[src/rtl/piso_tx_if.sv]
// Parallel-in / serial-out transmitter bus: word handshake in, serial line and status out.
interface piso_tx_if #(
  parameter int unsigned WIDTH = 8
);
  logic [WIDTH-1:0] data_in;
  logic             data_valid;
  logic             data_ready;
  logic             serial_out;
  logic             busy;
  logic             done;

  modport master (
    output data_in,
    output data_valid,
    input  data_ready,
    input  serial_out,
    input  busy,
    input  done
  );

  modport slave (
    input  data_in,
    input  data_valid,
    output data_ready,
    output serial_out,
    output busy,
    output done
  );
endinterface

[src/rtl/piso_tx.sv]
// Serial transmitter: one-word holding register feeding a shift register.
// Frame: start (~IDLE_LEVEL), WIDTH data bits LSB first, optional even parity,
// stop (IDLE_LEVEL). serial_out and done are registered, so the line trails the FSM
// state by one cycle.
module piso_tx #(
  parameter int unsigned WIDTH      = 8,
  parameter bit          PARITY_EN  = 1'b0,
  parameter bit          IDLE_LEVEL = 1'b1
) (
  input  logic     clk_i,
  input  logic     rst_i,
  piso_tx_if.slave tx_io
);

  localparam int unsigned CntW = (WIDTH > 1) ? $clog2(WIDTH) : 1;
  localparam logic [CntW-1:0] CntLast = CntW'(WIDTH - 1);

  typedef enum logic [2:0] {
    StIdle,
    StStart,
    StData,
    StParity,
    StStop
  } state_e;

  state_e           state_q, state_d;
  logic [WIDTH-1:0] hold_q, hold_d;
  logic             hold_full_q, hold_full_d;
  logic [WIDTH-1:0] shift_q, shift_d;
  logic [CntW-1:0]  cnt_q, cnt_d;
  logic             parity_q, parity_d;
  logic             serial_q, serial_d;
  logic             done_q, done_d;
  logic             accept;
  logic             load;

  // data_ready depends only on registered state, never on data_valid.
  assign accept = tx_io.data_valid & ~hold_full_q;

  // Frame sequencing; serial_d/done_d describe the bit the line shows next cycle.
  always_comb begin
    state_d  = state_q;
    shift_d  = shift_q;
    cnt_d    = cnt_q;
    parity_d = parity_q;
    serial_d = IDLE_LEVEL;
    done_d   = 1'b0;
    load     = 1'b0;

    unique case (state_q)
      StIdle: begin
        if (hold_full_q) begin
          load    = 1'b1;
          state_d = StStart;
        end
      end
      StStart: begin
        serial_d = ~IDLE_LEVEL;
        state_d  = StData;
      end
      StData: begin
        serial_d = shift_q[0];
        shift_d  = shift_q >> 1;
        cnt_d    = cnt_q + 1'b1;
        if (cnt_q == CntLast) begin
          cnt_d   = '0;
          state_d = PARITY_EN ? StParity : StStop;
        end
      end
      StParity: begin
        serial_d = parity_q;
        state_d  = StStop;
      end
      StStop: begin
        serial_d = IDLE_LEVEL;
        done_d   = 1'b1;
        // Back-to-back frames: a buffered word starts with no idle gap.
        if (hold_full_q) begin
          load    = 1'b1;
          state_d = StStart;
        end else begin
          state_d = StIdle;
        end
      end
      default: state_d = StIdle;
    endcase

    // Parity is taken from the word as it enters the shift register.
    if (load) begin
      shift_d  = hold_q;
      parity_d = ^hold_q;
      cnt_d    = '0;
    end
  end

  // Holding register: accept only when empty, so accept and load never coincide.
  always_comb begin
    hold_d      = hold_q;
    hold_full_d = hold_full_q;
    if (load) begin
      hold_full_d = 1'b0;
    end
    if (accept) begin
      hold_d      = tx_io.data_in;
      hold_full_d = 1'b1;
    end
  end

  // State and datapath registers with asynchronous reset to an idle line.
  always_ff @(posedge clk_i or posedge rst_i) begin
    if (rst_i) begin
      state_q     <= StIdle;
      hold_q      <= '0;
      hold_full_q <= 1'b0;
      shift_q     <= '0;
      cnt_q       <= '0;
      parity_q    <= 1'b0;
      serial_q    <= IDLE_LEVEL;
      done_q      <= 1'b0;
    end else begin
      state_q     <= state_d;
      hold_q      <= hold_d;
      hold_full_q <= hold_full_d;
      shift_q     <= shift_d;
      cnt_q       <= cnt_d;
      parity_q    <= parity_d;
      serial_q    <= serial_d;
      done_q      <= done_d;
    end
  end

  assign tx_io.data_ready = ~hold_full_q;
  assign tx_io.serial_out = serial_q;
  assign tx_io.done       = done_q;
  // done_q keeps busy high while the stop bit is still on the line.
  assign tx_io.busy       = (state_q != StIdle) | hold_full_q | done_q;

endmodule

[src/flat_wrapper.sv]
// flat-port wrapper written by rule: the top's interface ports become plain ports
module piso_tx_flat 
#(
  parameter int unsigned WIDTH      = 8,
  parameter bit          PARITY_EN  = 1'b0,
  parameter bit          IDLE_LEVEL = 1'b1
)
  (clk_i, rst_i, tx_io_data_in, tx_io_data_valid, tx_io_data_ready, tx_io_serial_out, tx_io_busy, tx_io_done);
  piso_tx_if #(.WIDTH(WIDTH)) tx_io_i ();
  input  logic clk_i;
  input  logic rst_i;
  input wire logic [$bits(tx_io_i.data_in)-1:0] tx_io_data_in;
  input wire logic [$bits(tx_io_i.data_valid)-1:0] tx_io_data_valid;
  output wire logic [$bits(tx_io_i.data_ready)-1:0] tx_io_data_ready;
  output wire logic [$bits(tx_io_i.serial_out)-1:0] tx_io_serial_out;
  output wire logic [$bits(tx_io_i.busy)-1:0] tx_io_busy;
  output wire logic [$bits(tx_io_i.done)-1:0] tx_io_done;
  assign tx_io_i.data_in = tx_io_data_in;
  assign tx_io_i.data_valid = tx_io_data_valid;
  assign tx_io_data_ready = tx_io_i.data_ready;
  assign tx_io_serial_out = tx_io_i.serial_out;
  assign tx_io_busy = tx_io_i.busy;
  assign tx_io_done = tx_io_i.done;
  piso_tx #(.WIDTH(WIDTH), .PARITY_EN(PARITY_EN), .IDLE_LEVEL(IDLE_LEVEL)) u_core (.clk_i(clk_i), .rst_i(rst_i), .tx_io(tx_io_i));
endmodule
[config.mk]
export PLATFORM = ihp-sg13g2
export DESIGN_NAME = piso_tx_flat
export DESIGN_NICKNAME = d
export VERILOG_FILES = /design/src/rtl/piso_tx_if.sv /design/src/rtl/piso_tx.sv /design/src/flat_wrapper.sv
export SDC_FILE = /design/constraint.sdc
export NUM_CORES = 1
export LEC_CHECK = 0
export BUFFER_PORTS_ARGS = -buffer_cell sg13g2_buf_2
export CAP_MARGIN = 10
export CORE_MARGIN = 22
export CORE_UTILIZATION = 25
export CTS_BUF_LIST = sg13g2_buf_4
export DETAILED_ROUTE_END_ITERATION = 10
export HOLD_SLACK_MARGIN = 0.02
export SKIP_LAST_GASP = 1
export SYNTH_ARGS = -nofsm -noshare
export SYNTH_HDL_FRONTEND = slang
export SYNTH_SLANG_ARGS = --single-unit
export TNS_END_PERCENT = 50
[constraint.sdc]
create_clock -name clk_i -period 1.85 [get_ports clk_i]
set_input_delay 0.0925 -clock clk_i [delete_from_list [all_inputs] [get_ports clk_i]]
set_output_delay 0.0925 -clock clk_i [all_outputs]
set_load 0.05 [all_outputs]
# Word-level counts from Yosys, hierarchy flattened
# Index checks and enable logic that the tools add are counted.
[word_totals]
regBits = 26
wordCells = 42
[classes]
n_reduce_logical = 7
mux = 15
add_sub_neg = 1
n_bitwise = 4
eq_ne = 7
[ops]
columns = ["operator", "count"]
rows = [
  ["$mux 8", 2],
  ["$mux 3", 5],
  ["$pmux 3 s5", 1],
  ["$reduce_xor 8->1", 1],
  ["$eq 3x2->1 const B", 2],
  ["$eq 3x3->1 const B", 2],
  ["$mux 1", 6],
  ["$ne 2x1->1 const B", 2],
  ["$reduce_bool 2->1", 2],
  ["$add 3x1->3 const B", 1],
  ["$eq 3x1->1 const B", 1],
  ["$logic_not 3->1", 1],
  ["$pmux 1 s3", 1],
  ["$reduce_bool 3->1", 1],
  ["$or 1x1->1", 2],
  ["$reduce_and 2->1", 1],
  ["$reduce_or 2->1", 1],
  ["$and 1x1->1", 1],
  ["$not 1->1", 1],
]

# Logic depth before layout (Yosys ltp)
# Gate-level depths: netlist of run 1.
[logic_depth]
depth_word = 5
mapped_depth = 6
ltp_nobuf = 4

# Worst setup path before layout of run 1
# Ideal clock, no wire load.
[synth_path]
path_type = "flip-flop to flip-flop"
startpoint = "register u_core.state_q[2]"
endpoint = "register u_core.cnt_q[2]"
t_arrival_ps = 655
slack_ps = 1075
synth_period_minus_slack_ps = 775
path_stages_with_launch = 7
path_buffers = 2
t_required_ps = 1730
setup_time_ps = 120
cell_sequence = "dfrbpq_1 buf_8 nand2b_2 buf_8 nor3_2 xnor2_1 nor2_1"
[synth_via]
elab_chain_cells = 4
elab_cells_between_ends = 7
[synth_rtl]
columns = ["element", "line", "rtl"]
rows = [
  ["start: declaration", "piso_tx.sv:26", "state_e state_q, state_d;"],
  ["start signal: assignment", "piso_tx.sv:112", "state_q <= StIdle;"],
  ["start signal: assignment", "piso_tx.sv:121", "state_q <= state_d;"],
  ["$eq 3x3->1 / $logic_not 3->1 (equally long branches)", "piso_tx.sv:50", "unique case (state_q)"],
  ["$reduce_or 2->1 (no line)", "--", ""],
  ["$mux 1", "--", ""],
  ["$mux 3 / $reduce_bool 2->1 (equally long branches)", "--", ""],
  ["end signal: assignment", "piso_tx.sv:125", "cnt_q <= cnt_d;"],
  ["end: declaration", "piso_tx.sv:30", "logic [CntW-1:0] cnt_q, cnt_d;"],
]
# Several ways; a longest one is shown, not always the timed one.
# A chain may end at the register's enable or synchronous reset.

# Final worst setup path of run 1
[layout_path]
startpoint = "register u_core.state_q[0]"
endpoint = "output port tx_io_busy"
[layout_via]
elab_chain_cells = 3
[layout_rtl]
columns = ["element", "line", "rtl"]
rows = [
  ["$reduce_bool 3->1", "piso_tx.sv:136", "assign tx_io.busy = (state_q != StIdle) | hold_full_q | done_q;"],
  ["$or 1x1->1 (2 in a row)", "piso_tx.sv:136", ""],
  ["end: declaration", "flat_wrapper.sv:16", "output wire logic [$bits(tx_io_i.busy)-1:0] tx_io_busy;"],
]
# No other way between the ends.

==> flow_summary_export.csv, run 1 <==
group,metric,value,unit
status,status,"complete, no violations",
timing,setup_viol,0,
power_and_ir_drop,power.density,901,nW/um2
yosys,synth-seq-cells,26,
timing,hold_violations,0,
timing,tightest_slew,0.224,ns
timing,finClkSkew,0.00422,ns
worst_setup_path,crit_arrival,0.90,ns
timing,period_share,0.534,
clock_tree,ctsHtreeMaxLevel,2,
min_path,holdCritPathClass,"in2reg",
global_route,antenna_found_initial,0,
clock_tree,cts_hold_buf,0,
drt,wl_metal2,1.68,mm
worst_setup_path,cp-end-kind,"primary output",
cells_and_area,area_growth,7.62,%
placement,numPortBuffers,14,
yosys,synth_nets,132,
clock_tree,clk_latency,0.19,ns
timing,drv_fanout,0,
power_and_ir_drop,p_leak,415,nW
drt,num_vias,859,
drt,initialDrtViolationCount,48,
worst_setup_path,crit_type,"reg2out",
timing,slew_headroom,0.911,
drt,drtPass1Iterations,4,
yosys,synth_area,2280,um2
floorplanning,rows,25,
global_route,gr-usage-all-layers,0.0244,
clock_tree,clk_transition_reported_paths,0.05,ns
clock_tree,cts-root-buf,"buf_4",
floorplanning,nWellTaps,0,
cells_and_area,nNetsFinal,156,
drt,wl_metal4,84,um
yosys,synthCells,121,
worst_setup_path,required,1.76,ns
yosys,synth_cell_type_count,23,
drt,drc,0,
floorplanning,ios,15,
clock_tree,cts_tree,"done",
yosys,syn_avg_cell_area,18.9,um2
worst_setup_path,cp_max_fo,6,
clock_tree,clock-sinks,26,
drt,drtAntennaViolNets,0,
clock_tree,postCtsSetupRepairBufs,0,
timing,tns,0,ns
global_route,grt_pass1_wl,5.19,mm
cells_and_area,mostFrequentLayoutCell,"dfrbpq_1",
drt,drt-wirelength-per-cell,22.1,um
cells_and_area,n_antenna_cell,0,
timing,fmax,1.01,GHz
yosys,synth_seq_area_share,0.558,
timing,rsz0062_at_grt,"no",
drt,routed_via_density,5.92,
global_route,grt_start_max_net_pins,9,
cells_and_area,most-common-layout-cells,"dfrbpq_1, nor2_1, buf_2",
clock_tree,cts_buffer_depth,2,
global_route,grt_pass1_vias,912,
cells_and_area,multiInputGateArea,873,um2
global_route,overflow,0,
cells_and_area,fillers,618,
floorplanning,core_area,8980,um2
floorplanning,die_h,140,um
job,maxCapViolCount,0,
timing,fin_hold_ws,0.0847,ns
worst_setup_path,crit_path_start_kind,"flip-flop",
placement,dp_hpwl,2.48,mm
floorplanning,chipWidth,140,um
clock_tree,cts-resized-gates,0,
placement,routabilityCongestion,0.489,
cells_and_area,ff_latch_area,1270,um2
drt,wl_metal3,1.44,mm
drt,routed_wl,3.21,mm
cells_and_area,drive_above_1_share,0.166,
floorplanning,die-area,19500,um2
timing,period_needed,0.988,ns
yosys,synth_warnings,1,
clock_tree,cts_made_buffers,5,
floorplanning,start_util,0.254,
power_and_ir_drop,peakVddDrop,3.08,mV
timing,finalMaxSlewViolations,0,
==> cells by family after synthesis <==
kind of cell,after synthesis,share of synthesized area
XOR/XNOR,8,0.0508
flip-flops,26,0.558
AO/OA/AOI/OAI,27,0.114
buffers and inverters,13,0.0604
AND/OR/NAND/NOR,38,0.145
multiplexers,9,0.0715
==> synthesized netlist by cell type, drive strengths merged <==
library cell	number	share of area
a21o	1	0.0056
a21oi	13	0.054
a22oi	4	0.019
and2	3	0.012
buf	5	0.041
dfrbpq	26	0.56
inv	8	0.019
mux2	9	0.071
nand2	3	0.0095
nand2b	10	0.042
nand3	1	0.0040
nor2	15	0.049
nor2b	3	0.014
nor3	3	0.015
o21ai	9	0.036
xnor2	8	0.051
==> worst max-delay path, cell delays in order (launching register included) <==
cell,delay (ns)
dfrbpq_1,0.21
buf_1,0.14
nor2_1,0.13
nand2_1,0.07
buf_2,0.14
==> sequential cells by signal, indices dropped and copies added (netlist names) <==
signal / count
u_core.tx_io.serial_out: 1
u_core.tx_io.done: 1
u_core.state_q: 3
u_core.shift_q: 8
u_core.cnt_q: 3
u_core.hold_full_q: 1
u_core.parity_q: 1
u_core.hold_q: 8
==> metal layers <==
metal,global-route usage,part of all wire,vias to the layer above
Metal1,-,-,468
Metal2,0.0617,0.52,375
Metal3,0.0387,0.45,14
Metal4,0,0.026,2
Metal5,0,0.0025,-
==> layout make-up <==
| class | instances | area share |
|---|---|---|
| Sequential cell | 26 | 0.518 |
| Multi-Input combinational cell | 82 | 0.355 |
| Timing Repair Buffer | 22 | 0.0753 |
| Clock buffer | 5 | 0.0295 |
| Inverter | 8 | 0.0177 |
| Clock inverter | 2 | 0.00443 |
==> through the flow <==
step / utilization / cells / area [um2] / power [mW] / setup slack, ns
2_1_floorplan: - / 121 / 2280 / 1.90 / 1.08
3_3_place_gp: 0.264 / 138 / 2380 / 2.01 / 0.952
3_5_place_dp: 0.264 / 138 / 2380 / 2.02 / 0.932
4_1_cts: 0.274 / 145 / 2460 / 2.24 / 0.859
5_1_grt: 0.274 / 145 / 2460 / 2.36 / 0.788
6_report: 0.274 / 145 / 2460 / 2.21 / 0.862
==> worst paths after layout <==
check	from	endpoint	slack, ns	depth (start not counted)
worst min-delay path	tx_io_data_in[5]	u_core.hold_q[5]	0.08	2
min in group asynchronous	rst_i	u_core.cnt_q[1]	0.23	2
worst max-delay path	u_core.state_q[0]	tx_io_busy	0.86	4
max in group asynchronous	rst_i	u_core.shift_q[2]	1.14	4
worst min register to register	u_core.shift_q[4]	u_core.shift_q[4]	0.31	2
worst max register to register	u_core.state_q[1]	u_core.shift_q[0]	0.90	5
==> power breakdown <==
| part | internal (mW) | total [mW] | switching (mW) |
|---|---|---|---|
| registers | 1.12 | 1.25 | 0.126 |
| clock network | 0.103 | 0.217 | 0.114 |
| logic | 0.357 | 0.748 | 0.392 |
| total | 1.58 | 2.21 | 0.631 |
Note: power is estimated with default switching activity, not from simulation.
==> inputs of run 2 (changes only) <==
--- a/config.mk
+++ b/config.mk
@@ -5,6 +5,7 @@
 export SDC_FILE = /design/constraint.sdc
 export NUM_CORES = 1
 export LEC_CHECK = 0
+export ABC_AREA = 1
 export BUFFER_PORTS_ARGS = -buffer_cell sg13g2_buf_2
 export CAP_MARGIN = 10
 export CORE_MARGIN = 22
==> constraint.sdc (replaced) <==
create_clock -name clk_i -period 0.9 [get_ports clk_i]
set_input_delay 0.045 -clock clk_i [delete_from_list [all_inputs] [get_ports clk_i]]
set_output_delay 0.045 -clock clk_i [all_outputs]
set_load 0.05 [all_outputs]
==> run 2 against run 1 <==
- register-to-register slack worse by 0.89 ns
- final cell count is 6.2% higher
- core utilization is 3.1 points higher
- largest cell class unchanged
- clock power is 110% higher
- global-route usage is 0.21 points higher
- sequential power is 100% higher
- critical path depth is 4 higher
- largest power group unchanged
- critical path type is now reg2reg
- count of clock-buffer cells in the layout stayed put
- clock skew is 0.0016 ns lower
==> flow_summary_export.csv, run 2 <==
group,metric,value,unit
status,status,"complete, no violations",
yosys,synth_seq_area_share,0.582,
clock_tree,cts-root-buf,"buf_4",
clock_tree,cts_tree,"done",
floorplanning,die_h,138,um
cells_and_area,fillers,579,
yosys,synth_area,2190,um2
timing,drv_fanout,0,
cells_and_area,area_growth,17.5,%
cells_and_area,mostFrequentLayoutCell,"dfrbpq_1",
placement,dp_hpwl,2.60,mm
timing,slew_headroom,0.919,
drt,routed_wl,3.31,mm
floorplanning,rows,24,
yosys,synthCells,119,
drt,routed_via_density,5.49,
drt,drt-wirelength-per-cell,21.5,um
yosys,synth_warnings,1,
clock_tree,cts_made_buffers,5,
worst_setup_path,cp-end-kind,"flip-flop",
timing,rsz0062_at_grt,"yes",
timing,period_needed,0.887,ns
timing,fmax,1.13,GHz
drt,wl_metal2,1.69,mm
yosys,synth_nets,130,
timing,setup_viol,0,
yosys,synth_xor_xnor_area_share,0.0597,
cells_and_area,most-common-layout-cells,"dfrbpq_1, buf_2, nand2_1",
job,maxCapViolCount,0,
yosys,yosysMostFrequentCell,"dfrbpq_1",
global_route,overflow,0,
yosys,synth-simple-area-share,0.138,
placement,pre_cts_slack,0.000967,ns
clock_tree,cts_buffer_depth,2,
clock_tree,clk_transition_reported_paths,0.05,ns
worst_setup_path,cp_max_fo,6,
drt,wl_metal4,65,um
drt,initialDrtViolationCount,25,
yosys,muxShareOfSynthArea,0.0663,
power_and_ir_drop,peakVddDrop,9.27,mV
drt,drc,0,
cells_and_area,drive_above_1_share,0.260,
placement,place_area,2390,um2
floorplanning,nWellTaps,0,
clock_tree,clk_latency,0.20,ns
cells_and_area,largest_registers,"u_core.hold_q (8), u_core.shift_q (8)",
cells_and_area,ff_latch_area,1280,um2
floorplanning,core_area,8450,um2
worst_setup_path,crit_arrival,0.96,ns
timing,period_share,0.985,
yosys,synth_area_leader_cell,"dfrbpq_1",
cells_and_area,stdcell_area,2570,um2
yosys,synth_cell_type_count,23,
global_route,gr-usage-all-layers,0.0265,
worst_setup_path,required,0.97,ns
yosys,synth-seq-cells,26,
placement,numPortBuffers,14,
placement,routabilityCongestion,0.491,
global_route,grt_pass1_vias,923,
timing,tightest_slew,0.203,ns
worst_setup_path,crit_path_start_kind,"flip-flop",
yosys,syn_avg_cell_area,18.4,um2
clock_tree,ctsHtreeMaxLevel,2,
drt,wl_metal3,1.56,mm
global_route,grt_start_max_net_pins,9,
timing,hold_violations,0,
yosys,synthTopCellsByCount,"dfrbpq_1, nand2_1, inv_1, o21ai_1, mux2_1",
drt,drtAntennaViolNets,0,
global_route,grt_pass1_wl,5.47,mm
cells_and_area,n_antenna_cell,0,
timing,tns,0,ns
floorplanning,chipWidth,138,um
cells_and_area,nNetsFinal,165,
yosys,synth_compound_area_frac,0.0960,
worst_setup_path,crit_type,"reg2reg",
timing,finalWorstSetupSlack,0.0131,ns
yosys,synth_comb_area_leader,"simple AND/OR/NAND/NOR gates",
cells_and_area,multiInputGateArea,791,um2
yosys,ys.flop_type,"dfrbpq_1",
power_and_ir_drop,power.density,1850,nW/um2
floorplanning,ios,15,
timing,finalMaxSlewViolations,0,
floorplanning,die-area,18900,um2
clock_tree,clock-sinks,26,
yosys,synth_top_area_share,0.582,
cells_and_area,fin_util,0.305,
yosys,synthTopCellsByArea,"dfrbpq_1, mux2_1, nand2_1, o21ai_1, inv_1",
power_and_ir_drop,p_leak,378,nW
timing,finClkSkew,0.00265,ns
floorplanning,start_util,0.259,
global_route,antenna_found_initial,0,
drt,num_vias,845,
min_path,holdCritPathClass,"in2reg",
drt,drtPass1Iterations,4,
-- run 2: final timing paths --
check                             startpoint                       to  slack, ns  depth (start not counted)
hold reg to reg              u_core.parity_q  u_core.tx_io.serial_out       0.29                          1
setup / recovery           u_core.state_q[1]        u_core.shift_q[0]       0.01                          8
min in group asynchronous              rst_i        u_core.shift_q[7]       0.21                          2
max in group asynchronous              rst_i        u_core.shift_q[4]       0.48                          3
hold / removal              tx_io_data_in[6]         u_core.hold_q[6]       0.04                          2
setup reg to reg           u_core.state_q[1]        u_core.shift_q[0]       0.01                          8
-- run 2: worst max-delay path, stage by stage, from the launching register on --
cell and delay, ns:
dfrbpq_2 0.20, buf_2 0.09, inv_4 0.03, nor2_2 0.06, nand2b_2 0.11, buf_8 0.11, o21ai_1 0.08, o21ai_1 0.06
o21ai_1 0.04
-- run 2: cells by family after synthesis --
family | Yosys count
compound gates | 22
xor+xnor | 9
buf+inv | 19
flops | 26
mux | 8
simple gates | 35
-- run 2: routing by layer --
metal / GRT usage / part of all wire
Metal2: 0.0621 / 0.51
Metal3: 0.0458 / 0.47
Metal4: 0 / 0.020
Metal5: 0 / 0
-- run 2: per-stage QoR --
stage | cells | power (mW) | hold slack, ns
after floorplan | 119 | 3.77 | 0.176
after global placement | 141 | 4.17 | 0.234
after global routing | 154 | 5.08 | 0.0203
final | 154 | 4.77 | 0.0361
after CTS | 152 | 4.75 | 0.0269
after detailed placement | 141 | 4.21 | 0.231
-- run 2: area by class of cell --
class	instances	share of cell area
clock buffers	5	0.0282
repair buffers	30	0.121
flip-flops and latches	26	0.496
multi-input cells	74	0.307
inverters	17	0.0430
clock inverters	2	0.00423
-- run 2: power by group --
part / internal, mW / total, mW / switching (mW)
Combinational: 0.836 / 1.75 / 0.917
Clock: 0.212 / 0.454 / 0.242
Sequential: 2.33 / 2.56 / 0.231
Total: 3.38 / 4.77 / 1.39
-- run 2: what timing repair did --
| item | in CTS | in global routing |
|---|---|---|
| hold buffers | 1 | 0 |
| setup buffers | 4 | 2 |
| resized for setup | 4 | 5 |
| pin swaps | 1 | 6 |
| hold endpoints to repair | 1 | 0 |
| setup endpoints to repair | 2 | 13 |
==> inputs of run 3 (changes only) <==
--- a/config.mk
+++ b/config.mk
@@ -7,7 +7,7 @@
 export LEC_CHECK = 0
 export ABC_AREA = 1
 export BUFFER_PORTS_ARGS = -buffer_cell sg13g2_buf_2
-export CAP_MARGIN = 10
+export CAP_MARGIN = 40
 export CORE_MARGIN = 22
 export CORE_UTILIZATION = 25
 export CTS_BUF_LIST = sg13g2_buf_4
==> constraint.sdc (replaced) <==
create_clock -name clk_i -period 0.97 [get_ports clk_i]
set_input_delay 0.097 -clock clk_i [delete_from_list [all_inputs] [get_ports clk_i]]
set_output_delay 0.097 -clock clk_i [all_outputs]
set_load 0.05 [all_outputs]
==> run 3 against run 2 <==
- setup slack improved by 0.038 ns
- total power decreased by 9.3%
- clock skew increased by 0.00084 ns
- die area unchanged
- count of clock-buffer cells in the layout unchanged
- sequential cell count unchanged
- combinational power decreased by 13%
- sequential power decreased by 7%
- sequential share of layout area increased by 1.6 points
- non-clock buffer count decreased by 5
- via count decreased by 2.6%
- highest routed layer unchanged
==> flow_summary_export.csv, run 3 (synthesized netlist as in run 2, its figures left out) <==
group,metric,value,unit
status,status,"complete, no violations",
timing,drv_fanout,0,
clock_tree,cts_tree,"done",
power_and_ir_drop,p_leak,382,nW
worst_setup_path,worstReg2RegEnd,"u_core.shift_q[0]",
worst_setup_path,required,0.87,ns
drt,drc,0,
drt,routed_wl,3.28,mm
power_and_ir_drop,peakVddDrop,10.3,mV
global_route,gr-usage-all-layers,0.0251,
timing,tightest_slew,0.204,ns
cells_and_area,area_growth,13.9,%
drt,initialDrtViolationCount,25,
placement,dp_hpwl,2.56,mm
clock_tree,ctsHtreeMaxLevel,2,
timing,period_needed,0.919,ns
timing,period_share,0.947,
clock_tree,cts_buffer_depth,2,
timing,fin_hold_ws,0.0905,ns
global_route,grt_pass1_vias,872,
drt,drtAntennaViolNets,0,
timing,tns,0,ns
floorplanning,die_h,138,um
global_route,grt_start_max_net_pins,9,
floorplanning,die-area,18900,um2
cells_and_area,most-common-layout-cells,"dfrbpq_1, nand2_1, inv_1, buf_2, o21ai_1",
drt,drt-wirelength-per-cell,22.0,um
placement,routabilityCongestion,0.491,
floorplanning,core_area,8450,um2
worst_setup_path,critPathLaunch,"u_core.state_q[1]",
cells_and_area,fin_cells,149,
clock_tree,cts_made_buffers,5,
clock_tree,cts_hold_buf,0,
global_route,grt_pass1_wl,5.17,mm
drt,routed_via_density,5.52,
timing,fmax,1.09,GHz
min_path,whs_endpoint,"u_core.hold_q[4]",
worst_setup_path,crit_arrival,0.82,ns
timing,finClkSkew,0.00349,ns
worst_setup_path,cp-end-kind,"primary output",
timing,hold_violations,0,
worst_setup_path,crit_path_start_kind,"flip-flop",
timing,slew_headroom,0.919,
floorplanning,rows,24,
drt,wl_metal2,1.66,mm
clock_tree,clock-sinks,26,
clock_tree,clk_latency,0.19,ns
floorplanning,chipWidth,138,um
worst_setup_path,crit_type,"reg2out",
drt,wl_metal3,1.60,mm
min_path,holdCritPathClass,"in2reg",
drt,num_vias,823,
floorplanning,ios,15,
drt,drtPass1Iterations,2,
global_route,antenna_found_initial,0,
power_and_ir_drop,power.density,1730,nW/um2
worst_setup_path,cp_max_fo,4,
min_path,worstHoldStart,"tx_io_data_in[4]",
cells_and_area,n_antenna_cell,0,
timing,setup_viol,0,
worst_setup_path,rrSetupSlack,0.09,ns
cells_and_area,mostFrequentLayoutCell,"dfrbpq_1",
worst_setup_path,reg2reg_from,"u_core.state_q[1]",
floorplanning,start_util,0.259,
floorplanning,nWellTaps,0,
placement,numPortBuffers,14,
timing,finalMaxSlewViolations,0,
cells_and_area,drive_above_1_share,0.235,
timing,rsz0062_at_grt,"yes",
cells_and_area,largest_registers,"u_core.hold_q (8), u_core.shift_q (8)",
cells_and_area,nNetsFinal,160,
worst_setup_path,reg2reg_depth,7,
drt,wl_metal4,13,um
min_path,hold_depth,2,
clock_tree,cts-root-buf,"buf_4",
clock_tree,clk_transition_reported_paths,0.05,ns
job,maxCapViolCount,0,
placement,post-place-cells,139,
global_route,overflow,0,
[run 3: power by group]
group / switching (mW) / total, mW / internal (mW)
logic: 0.814 / 1.52 / 0.706
registers: 0.221 / 2.38 / 2.16
clock network: 0.225 / 0.422 / 0.197
total: 1.26 / 4.33 / 3.06
[run 3: worst max-delay path by stage]
stage                                   end  depth (start not counted)
after floorplan            u_core.hold_q[6]                          4
after global placement    u_core.shift_q[7]                          6
after detailed placement  u_core.shift_q[7]                          6
after CTS                        tx_io_busy                          4
after global routing             tx_io_busy                          4
final                            tx_io_busy                          4
[run 3: area by class of cell]
| type | instances | area [um2] |
|---|---|---|
| clock buffer | 5 | 72.6 |
| clock inverter | 2 | 10.9 |
| fill | 578 | 5950 |
| inverter | 17 | 105 |
| multi-input combinational | 74 | 787 |
| sequential | 26 | 1280 |
| timing repair buffer | 25 | 241 |
[run 3: layer usage]
| layer | GRT usage | vias to the layer above | part of all wire |
|---|---|---|---|
| Metal1 | - | 468 | - |
| Metal2 | 0.0579 | 351 | 0.51 |
| Metal3 | 0.0440 | 4 | 0.49 |
| Metal4 | 0 | 0 | 0.0040 |
| Metal5 | 0 | - | 0 |
[run 3: through the flow]
stage	total power [mW]	utilization	area, um2	setup WS [ns]
global placement	3.86	0.282	2380	0.0894
floorplan	3.50	-	2190	0.138
CTS	4.35	0.293	2470	0.00796
global route	4.58	0.295	2490	-0.0208
finish	4.33	0.295	2490	0.0510
detailed placement	3.90	0.282	2380	0.0549
[run 3: worst max-delay path, cell delays in order, from the launching register on]
cell and delay [ns]:
dfrbpq_2 0.21, nor2_2 0.07, nand3_1 0.11, or2_1 0.13, buf_4 0.10
[run 3: repair_timing]
action	CTS	global route
setup endpoints to repair	1	2
setup buffers	0	3
pin swaps	0	2
resized for setup	2	1
